==> config.mk <==
export PLATFORM = ihp-sg13g2
export DESIGN_NAME = lsq_mem_arbiter_flat
export DESIGN_NICKNAME = d
export VERILOG_FILES = /design/src/rtl/lsq_pkg.sv /design/src/rtl/lsq_mem_arbiter_if.sv /design/src/rtl/lsq_seq_older.sv /design/src/rtl/lsq_mem_arbiter.sv /design/src/flat_wrapper.sv
export SDC_FILE = /design/constraint.sdc
export NUM_CORES = 1
export LEC_CHECK = 0
export BUFFER_PORTS_ARGS = -buffer_cell sg13g2_buf_2
export CORE_MARGIN = 20
export CORE_UTILIZATION = 54
export CTS_BUF_LIST = sg13g2_buf_8
export DETAILED_ROUTE_END_ITERATION = 8
export GPL_TIMING_DRIVEN = 0
export PLACE_DENSITY = 0.94
export REMOVE_ABC_BUFFERS = 1
export SETUP_SLACK_MARGIN = 0.2
export SLEW_MARGIN = 15
export SYNTH_ARGS = -nofsm -noshare
export SYNTH_HDL_FRONTEND = slang
export SYNTH_SLANG_ARGS = --single-unit
==> constraint.sdc <==
create_clock -name clk -period 1.7 [get_ports clk]
set_input_delay 0.085 -clock clk [delete_from_list [all_inputs] [get_ports clk]]
set_output_delay 0.085 -clock clk [all_outputs]
set_load 0.1 [all_outputs]
==> src/rtl/lsq_pkg.sv <==
// Shared LSQ types: arbiter FSM states, grant encoding, sequence tags and opcodes.
package lsq_pkg;

   typedef enum logic [1:0] {IDLE, ISSUE, RD_WAIT, RESP} arb_state_e;

   typedef enum logic [1:0] {GNT_NONE, GNT_LD, GNT_ST} grant_e;

   localparam int unsigned SEQ_TAG_W = 4;
   typedef logic [SEQ_TAG_W-1:0] seq_t;

   localparam logic [3:0] LOAD  = 4'b0000;
   localparam logic [3:0] STORE = 4'b0001;

endpackage

==> src/rtl/lsq_mem_arbiter_if.sv <==
// LSQ-head request/response and memory-port signals of the LSQ memory arbiter.
interface lsq_mem_arbiter_if #(
   parameter int unsigned WIDTH  = 32,
   parameter int unsigned MEM_AW = 10,
   parameter int unsigned SEQ_W  = 4
);

   logic              ld_valid;
   logic              ld_ready;
   logic [WIDTH-1:0]  ld_addr;
   logic [SEQ_W-1:0]  ld_seq;
   logic              st_valid;
   logic              st_ready;
   logic [WIDTH-1:0]  st_addr;
   logic [WIDTH-1:0]  st_data;
   logic [SEQ_W-1:0]  st_seq;
   logic              ld_rsp_valid;
   logic [WIDTH-1:0]  ld_rsp_data;
   logic              mem_req;
   logic              mem_we;
   logic [MEM_AW-1:0] mem_addr;
   logic [WIDTH-1:0]  mem_wdata;
   logic              mem_ready;
   logic              mem_rvalid;
   logic [WIDTH-1:0]  mem_rdata;
   logic              busy;

   // Queue heads and memory model side.
   modport master (
      output ld_valid, ld_addr, ld_seq, st_valid, st_addr, st_data, st_seq,
             mem_ready, mem_rvalid, mem_rdata,
      input  ld_ready, st_ready, ld_rsp_valid, ld_rsp_data, mem_req, mem_we, mem_addr,
             mem_wdata, busy
   );

   // Arbiter side.
   modport slave (
      input  ld_valid, ld_addr, ld_seq, st_valid, st_addr, st_data, st_seq,
             mem_ready, mem_rvalid, mem_rdata,
      output ld_ready, st_ready, ld_rsp_valid, ld_rsp_data, mem_req, mem_we, mem_addr,
             mem_wdata, busy
   );

endinterface

==> src/rtl/lsq_seq_older.sv <==
// Wrap-safe program-order compare: a_older when (a - b) mod 2^SEQ_W has its MSB set.
module lsq_seq_older #(
   parameter int unsigned SEQ_W = 4
) (
   input  logic [SEQ_W-1:0] a,
   input  logic [SEQ_W-1:0] b,
   output logic             a_older
);

   logic [SEQ_W-1:0] diff;

   assign diff    = a - b;
   assign a_older = diff[SEQ_W-1];

endmodule

==> src/rtl/lsq_mem_arbiter.sv <==
// Single-port memory arbiter for LQ commit and SQ drain; one transaction in flight.
// Store aging (starvation counter) is built only when LSQ_ARB_AGING_EN is defined.
module lsq_mem_arbiter
   import lsq_pkg::*;
#(
   parameter int unsigned WIDTH        = 32,
   parameter int unsigned MEM_AW       = 10,
   parameter int unsigned SEQ_W        = 4,
   parameter int unsigned STARVE_LIMIT = 4
) (
   input logic              clk,
   input logic              rst,
   lsq_mem_arbiter_if.slave bus
);

   arb_state_e        state;
   grant_e            grant;
   logic              ld_older;
   logic              aged;
   logic              ld_ready;
   logic              st_ready;
   logic [3:0]        op_q;
   logic              mem_req_q;
   logic [MEM_AW-1:0] mem_addr_q;
   logic [WIDTH-1:0]  mem_wdata_q;
   logic              rsp_valid_q;
   logic [WIDTH-1:0]  rsp_data_q;
   logic              busy_q;

   lsq_seq_older #(
      .SEQ_W (SEQ_W)
   ) u_seq_older (
      .a       (bus.ld_seq),
      .b       (bus.st_seq),
      .a_older (ld_older)
   );

`ifdef LSQ_ARB_AGING_EN
   localparam int unsigned CNT_W = $clog2(STARVE_LIMIT + 1);
   localparam logic [CNT_W-1:0] STARVE_TH = CNT_W'(STARVE_LIMIT);

   logic [CNT_W-1:0] starve_cnt;

   always_ff @(posedge clk) begin
      if (rst) begin
         starve_cnt <= '0;
      end else if (bus.st_valid && st_ready) begin
         starve_cnt <= '0;
      end else if (bus.st_valid && (starve_cnt != '1)) begin
         starve_cnt <= starve_cnt + CNT_W'(1);
      end
   end

   assign aged = (starve_cnt >= STARVE_TH);
`else
   assign aged = 1'b0;
`endif

   // Same-address pairs keep program order; equal tags favour the store.
   always_comb begin
      grant = GNT_NONE;
      if (!rst && (state == IDLE)) begin
         if (bus.ld_valid && !bus.st_valid) begin
            grant = GNT_LD;
         end else if (!bus.ld_valid && bus.st_valid) begin
            grant = GNT_ST;
         end else if (bus.ld_valid && bus.st_valid) begin
            if (bus.ld_addr == bus.st_addr) begin
               grant = ld_older ? GNT_LD : GNT_ST;
            end else if (aged) begin
               grant = GNT_ST;
            end else begin
               grant = GNT_LD;
            end
         end
      end
   end

   assign ld_ready = (grant == GNT_LD);
   assign st_ready = (grant == GNT_ST);

   always_ff @(posedge clk) begin
      if (rst) begin
         state       <= IDLE;
         op_q        <= LOAD;
         mem_req_q   <= 1'b0;
         mem_addr_q  <= '0;
         mem_wdata_q <= '0;
         rsp_valid_q <= 1'b0;
         rsp_data_q  <= '0;
         busy_q      <= 1'b0;
      end else begin
         rsp_valid_q <= 1'b0;
         unique case (state)
            IDLE: begin
               if (grant != GNT_NONE) begin
                  state     <= ISSUE;
                  busy_q    <= 1'b1;
                  mem_req_q <= 1'b1;
                  if (grant == GNT_ST) begin
                     op_q        <= STORE;
                     mem_addr_q  <= bus.st_addr[MEM_AW-1:0];
                     mem_wdata_q <= bus.st_data;
                  end else begin
                     op_q        <= LOAD;
                     mem_addr_q  <= bus.ld_addr[MEM_AW-1:0];
                     mem_wdata_q <= '0;
                  end
               end
            end
            ISSUE: begin
               if (bus.mem_ready) begin
                  mem_req_q <= 1'b0;
                  if (op_q == STORE) begin
                     state  <= IDLE;
                     busy_q <= 1'b0;
                  end else begin
                     state <= RD_WAIT;
                  end
               end
            end
            RD_WAIT: begin
               if (bus.mem_rvalid) begin
                  rsp_data_q  <= bus.mem_rdata;
                  rsp_valid_q <= 1'b1;
                  state       <= RESP;
               end
            end
            RESP: begin
               state  <= IDLE;
               busy_q <= 1'b0;
            end
            default: state <= IDLE;
         endcase
      end
   end

   assign bus.ld_ready     = ld_ready;
   assign bus.st_ready     = st_ready;
   assign bus.ld_rsp_valid = rsp_valid_q;
   assign bus.ld_rsp_data  = rsp_data_q;
   assign bus.mem_req      = mem_req_q;
   assign bus.mem_we       = (op_q == STORE);
   assign bus.mem_addr     = mem_addr_q;
   assign bus.mem_wdata    = mem_wdata_q;
   assign bus.busy         = busy_q;

endmodule

==> src/flat_wrapper.sv <==
// flat-port wrapper written by rule: the top's interface ports become plain ports
module lsq_mem_arbiter_flat import lsq_pkg::*;
#(
   parameter int unsigned WIDTH        = 32,
   parameter int unsigned MEM_AW       = 10,
   parameter int unsigned SEQ_W        = 4,
   parameter int unsigned STARVE_LIMIT = 4
)
  (clk, rst, bus_ld_valid, bus_ld_addr, bus_ld_seq, bus_st_valid, bus_st_addr, bus_st_data, bus_st_seq, bus_mem_ready, bus_mem_rvalid, bus_mem_rdata, bus_ld_ready, bus_st_ready, bus_ld_rsp_valid, bus_ld_rsp_data, bus_mem_req, bus_mem_we, bus_mem_addr, bus_mem_wdata, bus_busy);
  lsq_mem_arbiter_if #(.WIDTH(WIDTH), .MEM_AW(MEM_AW), .SEQ_W(SEQ_W)) bus_i ();
  input logic clk;
  input logic rst;
  input wire logic [$bits(bus_i.ld_valid)-1:0] bus_ld_valid;
  input wire logic [$bits(bus_i.ld_addr)-1:0] bus_ld_addr;
  input wire logic [$bits(bus_i.ld_seq)-1:0] bus_ld_seq;
  input wire logic [$bits(bus_i.st_valid)-1:0] bus_st_valid;
  input wire logic [$bits(bus_i.st_addr)-1:0] bus_st_addr;
  input wire logic [$bits(bus_i.st_data)-1:0] bus_st_data;
  input wire logic [$bits(bus_i.st_seq)-1:0] bus_st_seq;
  input wire logic [$bits(bus_i.mem_ready)-1:0] bus_mem_ready;
  input wire logic [$bits(bus_i.mem_rvalid)-1:0] bus_mem_rvalid;
  input wire logic [$bits(bus_i.mem_rdata)-1:0] bus_mem_rdata;
  output wire logic [$bits(bus_i.ld_ready)-1:0] bus_ld_ready;
  output wire logic [$bits(bus_i.st_ready)-1:0] bus_st_ready;
  output wire logic [$bits(bus_i.ld_rsp_valid)-1:0] bus_ld_rsp_valid;
  output wire logic [$bits(bus_i.ld_rsp_data)-1:0] bus_ld_rsp_data;
  output wire logic [$bits(bus_i.mem_req)-1:0] bus_mem_req;
  output wire logic [$bits(bus_i.mem_we)-1:0] bus_mem_we;
  output wire logic [$bits(bus_i.mem_addr)-1:0] bus_mem_addr;
  output wire logic [$bits(bus_i.mem_wdata)-1:0] bus_mem_wdata;
  output wire logic [$bits(bus_i.busy)-1:0] bus_busy;
  assign bus_i.ld_valid = bus_ld_valid;
  assign bus_i.ld_addr = bus_ld_addr;
  assign bus_i.ld_seq = bus_ld_seq;
  assign bus_i.st_valid = bus_st_valid;
  assign bus_i.st_addr = bus_st_addr;
  assign bus_i.st_data = bus_st_data;
  assign bus_i.st_seq = bus_st_seq;
  assign bus_i.mem_ready = bus_mem_ready;
  assign bus_i.mem_rvalid = bus_mem_rvalid;
  assign bus_i.mem_rdata = bus_mem_rdata;
  assign bus_ld_ready = bus_i.ld_ready;
  assign bus_st_ready = bus_i.st_ready;
  assign bus_ld_rsp_valid = bus_i.ld_rsp_valid;
  assign bus_ld_rsp_data = bus_i.ld_rsp_data;
  assign bus_mem_req = bus_i.mem_req;
  assign bus_mem_we = bus_i.mem_we;
  assign bus_mem_addr = bus_i.mem_addr;
  assign bus_mem_wdata = bus_i.mem_wdata;
  assign bus_busy = bus_i.busy;
  lsq_mem_arbiter #(.WIDTH(WIDTH), .MEM_AW(MEM_AW), .SEQ_W(SEQ_W), .STARVE_LIMIT(STARVE_LIMIT)) u_core (.clk(clk), .rst(rst), .bus(bus_i));
endmodule
-- Yosys cells after proc, flatten, opt, wreduce, memory -nomap -nowiden
Cells that the tools add are included.
- add/sub/neg operators: 1
- equal/unequal tests: 11
- multiplexer cells: 21
- bitwise operators: 1
- reductions and logical operators: 17
- operator list (operator ; number):
    == test 32 bit ; 1
    two-way mux 32 bit ; 1
    two-way mux 2 bit ; 10
    two-way mux 10 bit ; 1
    != test 2 bit (second input constant) ; 4
    case mux 2 bit (4 select lines) ; 1
    == test 2 bit (second input constant) ; 3
    two-way mux 1 bit ; 6
    AND reduction 3 bit ; 2
    == test 2 x 1 -> 1 bit (second input constant) ; 2
    == test 4 x 1 -> 1 bit (second input constant) ; 1
    logical AND 1 bit ; 4
    AND reduction 2 bit ; 2
    AND reduction 4 bit ; 1
    nonzero test 2 bit ; 2
    subtractor 4 bit ; 1
    zero test 1 bit ; 3
    case mux 1 bit (3 select lines) ; 1
    nonzero test 3 bit ; 1
    zero test 2 bit ; 1
    case mux 1 bit (2 select lines) ; 1
    OR reduction 2 bit ; 1
    inverter 1 bit ; 1
- flip-flop bits (word level): 83
- input bits: 142
- output and inout bits: 80
- logic and storage cells: 59

-- Logic depth before layout (Yosys ltp)
Gate-level depths: netlist of run 1.
- depth in word-level cells: 10
- mapped depth: 9

-- Hierarchy
A second synthesis of run 1 with hierarchy kept.
- cells, all modules: 448
- area, all modules: 7466.3 µm²
- by module, submodules not included (module ; times used ; cells each ; area an instance (µm²)):
    lsq_mem_arbiter ; 1 ; 439 ; 7373.7
    lsq_seq_older ; 1 ; 9 ; 92.5

-- Worst setup path before layout of run 1
Ideal clock, no wire load.
- path type: in2out
- from: input bus_ld_addr[3]
- to: output bus_st_ready
- data arrival time: 1.176 ns
- data required time: 1.615 ns
- path slack: 0.439 ns
- stages on the path: 8
- path buffers: 3
- cells stage by stage: xor2_1 > nor4_1 > nand4_1 > nor2_2 > buf_8 > buf_16 > buf_16 > a21o_1
- cells in the longest elaborated chain, start to end: 7
- RTL lines (element ; line ; source):
    from (decl) ; flat_wrapper.sv:14 ; input wire logic [$bits(bus_i.ld_addr)-1:0] bus_ld_addr;
    == test 32 bit ; lsq_mem_arbiter.sv:68 ; if (bus.ld_addr == bus.st_addr) begin
    two-way mux 2 bit ; lsq_mem_arbiter.sv:68 ;
    two-way mux 2 bit ; lsq_mem_arbiter.sv:67 ; end else if (bus.ld_valid && bus.st_valid) begin
    two-way mux 2 bit ; lsq_mem_arbiter.sv:65 ; end else if (!bus.ld_valid && bus.st_valid) begin
    two-way mux 2 bit ; lsq_mem_arbiter.sv:63 ; if (bus.ld_valid && !bus.st_valid) begin
    two-way mux 2 bit ; lsq_mem_arbiter.sv:62 ; if (!rst && (state == IDLE)) begin
    == test 2 bit ; lsq_mem_arbiter.sv:80 ; assign st_ready = (grant == GNT_ST);
    to (decl) ; flat_wrapper.sv:24 ; output wire logic [$bits(bus_i.st_ready)-1:0] bus_st_ready;
Every way passes these cells.

-- Final worst setup path of run 1
- from: input bus_ld_addr[5]
- to: output bus_st_ready
The elaborated chain is that of the path after synthesis.

==> results of run 1 <==
[stage by stage]
| stage | cell area [µm²] | cells | power [mW] |
|---|---|---|---|
| after floorplan | 8000 | 521 | 3.16 |
| after global placement | 10000 | 742 | 3.40 |
| after detailed placement | 10400 | 802 | 3.46 |
| after CTS | 10900 | 821 | 4.68 |
| after global routing | 11100 | 822 | 4.81 |
| final | 11100 | 822 | 4.68 |
[cell usage in the layout, fill, tap and decap left out, drive strengths merged]
cell	n
a221oi	1
inv	11
nand3b	3
xor2	32
nand3	46
o21ai	1
a21oi	88
and3	1
nor2b	4
a21o	3
nand2b	6
or4	10
and4	10
dfrbpq	80
and2	12
xnor2	1
nor2	9
nor4	8
tiehi	80
nand4	2
nand2	70
nor3	11
a22oi	32
buf	301
[layout make-up]
class                           count  area [µm²]
Multi-Input combinational cell    350        3520
Clock buffer                       17         401
Tie cell                           80         581
Sequential cell                    80        3920
Inverter                           11        59.9
Fill cell                         608        3150
Timing Repair Buffer              284        2610
[final timing paths]
kind | startpoint | endpoint | cells past startpoint
worst max-delay path | bus_ld_addr[5] | bus_st_ready | 10
worst min register to register | u_core.bus.ld_rsp_data[12] | u_core.bus.ld_rsp_data[12] | 2
worst max register to register | u_core.state[0] | u_core.bus.mem_addr[7] | 9
worst min-delay path | bus_mem_rdata[12] | u_core.bus.ld_rsp_data[12] | 3
[metal layers]
metal | wire length (µm) | vias up | GRT usage [%]
Metal1 | - | 2373 | -
Metal2 | 14100 | 2241 | 36.0
Metal4 | 1610 | 4 | 0.592
Metal3 | 8210 | 253 | 13.7
Metal5 | 15 | - | 0
[what timing repair did]
item,in CTS,in global routing
pin swaps,2,5
setup buffers,2,1
setup endpoints to repair,17,21
resized for setup,17,22
[cell families (layout without fill, tap and decap cells)]
kind of cell           count (synthesis)  count (layout)  synth area share (%)
AND/OR/NAND/NOR                      192             192                  21.8
AO/OA/AOI/OAI                        125             125                  15.0
flip-flops                            80              80                  48.8
buffers and inverters                 54             312                  8.29
XOR/XNOR                              33              33                  5.97
other                                  1              80                0.0904
[power breakdown]
part           switching [mW]  internal (mW)
clock                   0.480          0.727
combinational           0.548          0.249
sequential             0.0285           2.65
[registers in the layout, indices dropped and copies added, names as in the netlist]
name	count
u_core.op_q	1
u_core.bus.mem_wdata	32
u_core.bus.ld_rsp_valid	1
u_core.state	2
u_core.bus.mem_req	1
u_core.bus.busy	1
u_core.bus.ld_rsp_data	32
u_core.bus.mem_addr	10
[worst max-delay path, cell delays in order]
cell and delay, ns:
buf_2 0.07, xor2_1 0.11, nor4_2 0.17, nand4_1 0.18, nor2_2 0.16, buf_8 0.11, buf_2 0.11, buf_4 0.13
a21o_1 0.14, buf_8 0.12
==> metrics.txt, run 1 <==
port bufs=approximately 220; max-cap violation count=0; vias in the first global route=4,558; Worst slew margin=approximately 90%; Final #Nets=approximately 970; VDD IR-drop max=roughly 22 mV; setup ws final=roughly 0.23 ns; yosys synthesis warning count=1; Vias/cell=about 6; CTS buffer count=17; Starting DRT DRC Count=approximately 350; failing checks=max-fanout violations; share of layout cells above drive strength 1=approximately 32%; drc violations=0; Worst EP required=roughly 1.6 ns; pre-CTS setup slack=-0.223 ns; hold slack=around 0.036 ns; FP Rows=31; flop2flop setup slack=0.27 ns; RSZ-0062 raised after global routing=yes; DPL Wire Length=20,000 µm; TritonCTS clock tree=built; # hold bufs at CTS=0; Vias=~4,900; status=complete, but fails checks; CP Launch Type=primary input; H-tree lvl count=4; clock sink total=80; Initial Utilization=between 50% and 60%; Yosys cell types=30; final core utilization=roughly 80%; die width=between 150 and 200 µm; setup TNS=0 ns; commonest cells in the netlist=a21oi_1, dfrbpq_1, nand2_1; largest net degree at the start of global routing=17; DRT antenna net count=0; top cell type's share of synthesized area=approximately half; Pleak=between 200 and 300 nW; max-fanout violation count=1; Seq/Total Area, Yosys=48.8%; initial antenna violation count=0; Fmax=between 0.6 and 0.7 GHz; Syn Area/Cell=between 15 and 20 µm²; clock-pin slew on the worst setup and hold paths=around 0.03 ns; P&R area growth vs syn=38.0%; top_reg_cell synth=dfrbpq_1; Worst setup EP type=output pin; CP arrival=about 1.4 ns; global-route wire length before repair=34,300 µm; GR Overflow Total=0; critical path fanouts, max=8; root buf cell=buf_8; # Taps=0; top cells by area, synth=dfrbpq_1, a21oi_1, nand2_1; gate count of the mapped netlist=about 490; count leader, synth=a21oi_1; Max clock buf depth=2; Skew-Pair Late Insertion Delay=roughly 0.22 ns; CP Class=primary input to output pin; area leader, netlist=dfrbpq_1; Final Max Slew Viols=0; Inserted Diodes=0; I/O pin cnt=~220; Placer Congestion=just under 0.6; Final Hold Fails=0; drt first pass iters=4; min-delay worst type=primary input to register; clk_skew=between 0.004 and 0.005 ns; chip height=roughly 160 µm; Tcrit/Tclk final=between 80% and 90%; wire per inst=roughly 29 µm; All-Layer GR Usage=a little under an eighth; Pwr Density=~420 mW/mm²; Final Setup Violations=0; synthesized flop and latch total=80; Slew @ Worst Pin=between 0.2 and 0.25 ns; crit path time final=roughly 1.5 ns; WL final=~24,000 µm; Post-Syn Area=between 0.008 and 0.009 mm²; die area=approximately 0.026 mm²; core area=roughly 0.014 mm²
No activity file was read; power rests on OpenSTA's default activity.
==> run 2: changes to the inputs <==
- CORE_UTILIZATION: 54 -> 53
- CTS_BUF_LIST: sg13g2_buf_8 -> default
- PLACE_DENSITY: 0.94 -> 0.92
==> run 2 against run 1 <==
The flow still finishes with violations (max-fanout violations). Combinational power up 13%. Sequential share of layout area down 2.9 points. Count of clock-buffer cells in the layout unchanged. Flip-flop and latch count unchanged. Via count up 10%. Global-route usage up 1.4 points. Setup slack better by 0.0058 ns. Fmax up 0.40%. Clock skew up 0.0017 ns. Critical endpoint unchanged.
==> metrics.txt, run 2 (synthesized netlist as in run 1, its figures left out) <==
Initial Utilization=55.8% (-0.66 points); clock-pin slew on the worst setup and hold paths=0.04 ns (about the same); crit path time final=1.46 ns (-0.00585 ns); Final #Nets=1,032 (+6.8%); FF-to-FF path depth=9 (unchanged); status=complete, but fails checks; I/O pin cnt=222 (unchanged); Hold EP=u_core.bus.mem_addr[7]; Multi-input gate area=0.00351 mm² (-0.31%); Pleak=249 nW (-8.5%); CTS buffer count=17 (unchanged); DPL Wire Length=19,400 µm (-3.1%); # Taps=0 (unchanged); Routed Metal3 length=9070 µm (+10%); port bufs=221 (unchanged); worst hold start=bus_st_addr[7]; P&R area growth vs syn=50.3%; wire per inst=30.5 µm (+4.5%); GR Overflow Total=0 (unchanged); Final Max Slew Viols=0 (unchanged); Worst setup EP type=output pin; FP Rows=31 (unchanged); chip height=163 µm (+0.71%); initial antenna violation count=0 (unchanged); Worst EP required=1.62 ns (about the same); WL final=27,000 µm (+13%); most frequent cells in the layout=buf_2, a21oi_1, tiehi; CP Class=primary input to output pin; drt first pass iters=4 (unchanged); Vias=5,379 (+10%); Starting DRT DRC Count=486 (+40%); Final Setup Violations=0 (unchanged); drc violations=0 (unchanged); clk_skew=0.00600 ns (+0.00170 ns); FF/Latch Area=0.00392 mm² (about the same); Tcrit/Tclk final=86.2% (-0.34 points); Slew @ Worst Pin=0.235 ns (+0.00367 ns); clock sink total=80 (unchanged); commonest non-fill, non-tap cell in the layout=buf_2; Int Pwr=3.68 mW (+1.5%); hold slack=0.0373 ns (+0.00124 ns); RSZ-0062 raised after global routing=yes; max-fanout violation count=1 (unchanged); VDD IR-drop max=8.20 mV (-63%); Reg power frac=56.2% (-1.0 points); Final Hold Fails=0 (unchanged); R2R Path Start=u_core.state[1]; wire length on Metal2=15,200 µm (+7.8%); Psw=1.08 mW (+2.6%); Metal4 WL=2750 µm (+71%); core area=0.0144 mm² (+1.2%); root buf cell=buf_4; Skew-Pair Late Insertion Delay=0.33 ns (+0.11 ns); failing checks=max-fanout violations; largest net degree at the start of global routing=17 (unchanged); CP Launch Type=primary input; die area=0.0266 mm² (+1.4%); Fmax=0.683 GHz (+0.40%); share of layout cells above drive strength 1=30.1% (-2.3 points); min-delay worst type=primary input to register; All-Layer GR Usage=13.3% (+1.4 points); max-cap violation count=0 (unchanged); Filler Cell Count=517 (-15%); final core utilization=83.8% (+5.9 points); TritonCTS clock tree=built; die width=163 µm (+0.71%); Inserted Diodes=0 (unchanged); global-route wire length before repair=39,300 µm (+15%); Worst slew margin=90.6% (-0.15 points); worst r2r dst=u_core.bus.mem_addr[2]; Pwr Density=395 mW/mm² (-6.5%); CP arrival=1.38 ns (about the same); flop2flop setup slack=0.27 ns (about the same); Placer Congestion=0.573 (-1.1%); vias in the first global route=5,237 (+15%); clock power share=25.0% (-0.8 points); Vias/cell=6.06 (+2.2%); H-tree lvl count=4 (unchanged); DRT antenna net count=0 (unchanged); critical path fanouts, max=8 (unchanged); hold path cells=3 (unchanged); Comb power frac=18.9% (+1.9 points); Max clock buf depth=2 (unchanged); Net Sw Frac=22.7% (+0.18 points)
run 2: area by class of cell:
class / count / share of cell area, %
clock buffers: 17 / 3.25
inverters: 11 / 0.496
multi-input cells: 350 / 29.0
tie cells: 80 / 4.81
repair buffers: 350 / 29.9
flip-flops and latches: 80 / 32.5
run 2: how the worst max path moves through the flow:
| stage | from | endpoint | slack (ns) |
|---|---|---|---|
| after floorplan | u_core.state[1] | bus_st_ready | -0.23 |
| after global placement | rst | bus_st_ready | -1.39 |
| after detailed placement | bus_ld_addr[5] | u_core.bus.mem_addr[3] | -0.27 |
| after CTS | u_core.state[0] | bus_st_ready | 0.15 |
| after global routing | u_core.state[0] | bus_st_ready | 0.17 |
| final | bus_ld_addr[5] | bus_st_ready | 0.24 |
run 2: power groups by stage:
stage	combinational (mW)	clock [mW]	sequential, mW
floorplan	0.204	0	2.95
global placement	0.709	0	2.70
detailed placement	0.758	0	2.70
CTS	0.858	1.20	2.67
global route	0.950	1.27	2.68
finish	0.899	1.19	2.68
run 2: per-layer routing:
metal   GRT usage, %  share of wire [%]  vias up
Metal5             0              0.022        -
Metal3          15.3                 34      348
Metal4          2.24                 10        3
Metal1             -                  -     2495
Metal2          38.9                 56     2533
run 2: repair_timing:
| action | in CTS | in global routing |
|---|---|---|
| pin swaps | 2 | 4 |
| resized for setup | 13 | 21 |
| hold buffers | 64 | 0 |
| setup buffers | 1 | 2 |
| endpoints found under the hold margin | 64 | 0 |
| endpoints found under the setup margin | 10 | 15 |
run 2: stage by stage:
stage,setup WS [ns],TNS [ns],cells,area [µm²],power (mW)
finish,0.235,0,888,12100,4.77
global route,0.165,0,888,12100,4.90
CTS,0.153,0,886,11900,4.73
detailed placement,-0.265,-1.78,804,10500,3.46
global placement,-1.39,-56.24,742,10000,3.41
floorplan,-0.230,-0.957,521,8000,3.16
run 2: critical path: stages:
cell and delay, ns:
buf_2 0.07, xor2_1 0.11, nor4_2 0.17, nand4_1 0.23, nor2_2 0.08, buf_2 0.13, buf_2 0.12, buf_4 0.13
a21o_1 0.15, buf_8 0.12
==> run 3: changes to the inputs <==
- CORE_UTILIZATION: 53 -> 49
- PLACE_DENSITY: 0.92 -> 0.86
- clock period: 1.7 -> 1.61 ns (I/O delays scaled with it)
==> run 3 against run 2 <==
The flow still finishes with violations (max-fanout violations). Setup slack got worse by 0.043 ns. Die area rose by 6.1%. Sequential power rose by 6%.
==> metrics.txt, run 3 (synthesized netlist as in run 1, its figures left out) <==
commonest non-fill, non-tap cell in the layout=buf_2; RSZ-0062 raised after global routing=yes; CP arrival=1.34 ns (-0.04 ns); worst r2r dst=u_core.bus.mem_addr[0]; P&R area growth vs syn=56.6%; Metal4 WL=2400 µm (-13%); TritonCTS clock tree=built; setup ws final=0.193 ns (-0.0428 ns); max-fanout violation count=1 (unchanged); dpl cells=802 (-0.25%); clk_skew=0.00348 ns (-0.00252 ns); global-route wire length before repair=38,000 µm (-3.4%); Max clock buf depth=2 (unchanged); Initial Utilization=50.4% (-5.3 points); initial antenna violation count=0 (unchanged); wire per inst=29.5 µm (-3.0%); flop2flop setup slack=0.24 ns (-0.03 ns); Worst EP required=1.53 ns (-0.09 ns); Starting DRT DRC Count=402 (-17%); CP Launch Type=register; CP Class=register to output pin; DPL Wire Length=19,400 µm (-0.11%); chip height=168 µm (+3.0%); Final Max Slew Viols=0 (unchanged); Placer Congestion=0.565 (-1.3%); crit path time final=between 1 and 1.5 ns; I/O pin cnt=222 (unchanged); drt first pass iters=5 (+1); Slowest cell on crit path=dfrbpq_2; VDD IR-drop max=7.45 mV (-9.2%); clock sink total=80 (unchanged); H-tree lvl count=4 (unchanged); status=complete, but fails checks; port bufs=221 (unchanged); die width=168 µm (+3.0%); Routed Metal3 length=9070 µm (about the same); DRT antenna net count=0 (unchanged); R2R Path Start=u_core.state[0]; crit-path cells=nor3_2 > nand2_2 > a21oi_2 > buf_8 > buf_16 > buf_16 > a21o_1 > buf_8; GR Overflow Total=0 (unchanged); FP Rows=33 (+6.5%); vias in the first global route=5,083 (-2.9%); WL final=26,700 µm (-1.2%); die area=0.0282 mm² (+6.1%); drc violations=0 (unchanged); hold slack=0.0340 ns (-0.00329 ns); crit path buf inv count=4 (-1); Final Setup Violations=0 (unchanged); Pleak=321 nW (+29%); CTS buffer count=17 (unchanged); FF-to-FF path depth=9 (unchanged); wire length on Metal2=15,300 µm (+0.32%); Vias/cell=5.94 (-1.9%); max-cap violation count=0 (unchanged); Vias=5,379 (unchanged); Inserted Diodes=0 (unchanged); core area=0.0159 mm² (+11%); # Taps=0 (unchanged); failing checks=max-fanout violations; Non-Filler Instances=905 (+1.9%); worst hold start=bus_st_addr[8]; Fmax=between 0.7 and 0.8 GHz; largest net degree at the start of global routing=17 (unchanged); share of layout cells above drive strength 1=31.6% (+1.5 points); setup TNS=0 ns (unchanged); Hold EP=u_core.bus.mem_addr[8]; CP peak stage delay=0.20 ns (-0.03 ns); Pwr Density=405 mW/mm² (+2.6%); critical path fanouts, max=4 (-4); Worst slew margin=90.8% (+0.16 points); Final Hold Fails=0 (unchanged); total power=5.10 mW (+6.9%); Worst setup EP type=output pin; Crit path max-delay family=buffers and inverters; root buf cell=buf_4; most frequent cells in the layout=buf_2, a21oi_1, tiehi; Slew @ Worst Pin=0.231 ns (-0.00410 ns); clock-pin slew on the worst setup and hold paths=0.03 ns (about the same); Filler Cell Count=636 (+23%); All-Layer GR Usage=12.0% (-1.3 points); Skew-Pair Late Insertion Delay=0.33 ns (about the same); hold path cells=3 (unchanged); min-delay worst type=primary input to register; Tcrit/Tclk final=between 80 and 90%; pre-CTS setup slack=-0.578 ns (-0.313 ns); Final #Nets=1,049 (+1.6%)
-- run 3: timing repair --
action	CTS	global route
pin swaps	8	9
setup buffers	5	17
endpoints found under the setup margin	46	34
hold buffers	64	0
resized for setup	55	31
hold endpoints to repair	64	0
-- run 3: stage by stage --
stage / util [%] / area, µm²
3_3_place_gp: 62.8 / 10000
4_1_cts: 76.6 / 12200
2_1_floorplan: - / 8000
5_1_grt: 79.0 / 12600
6_report: 79.0 / 12600
3_5_place_dp: 65.5 / 10400
-- run 3: worst max path at each step --
stage | cells after the start | from | endpoint
floorplan | 4 | u_core.state[1] | bus_st_ready
global placement | 6 | rst | bus_st_ready
detailed placement | 13 | rst | u_core.bus.mem_addr[6]
CTS | 8 | u_core.state[0] | bus_st_ready
global route | 8 | u_core.state[1] | bus_st_ready
finish | 8 | u_core.state[0] | bus_st_ready
-- run 3: worst min-delay path: stages --
cell	delay (ns)
buf_2	0.07
and2_1	0.08
or4_1	0.07
-- run 3: area by class of cell --
class / instances / area, µm² / area share (%)
clock buffer: 17 / 392 / 3.12
inverter: 11 / 59.9 / 0.476
multi-input combinational: 350 / 3540 / 28.2
sequential: 80 / 3920 / 31.2
tie: 80 / 581 / 4.62
timing repair buffer: 367 / 4080 / 32.4
-- run 3: layer usage --
metal / part of all wire, % / track usage (%) / up-vias
Metal3: 34 / 14.3 / 336
Metal5: 0 / 0 / -
Metal1: - / - / 2537
Metal2: 57 / 35.5 / 2506
Metal4: 9.0 / 1.12 / 0
-- run 3: power by group --
group	internal (mW)	total (mW)	switching [mW]
combinational	0.384	0.999	0.614
clock	0.748	1.27	0.524
sequential	2.80	2.83	0.0299
total	3.93	5.10	1.17
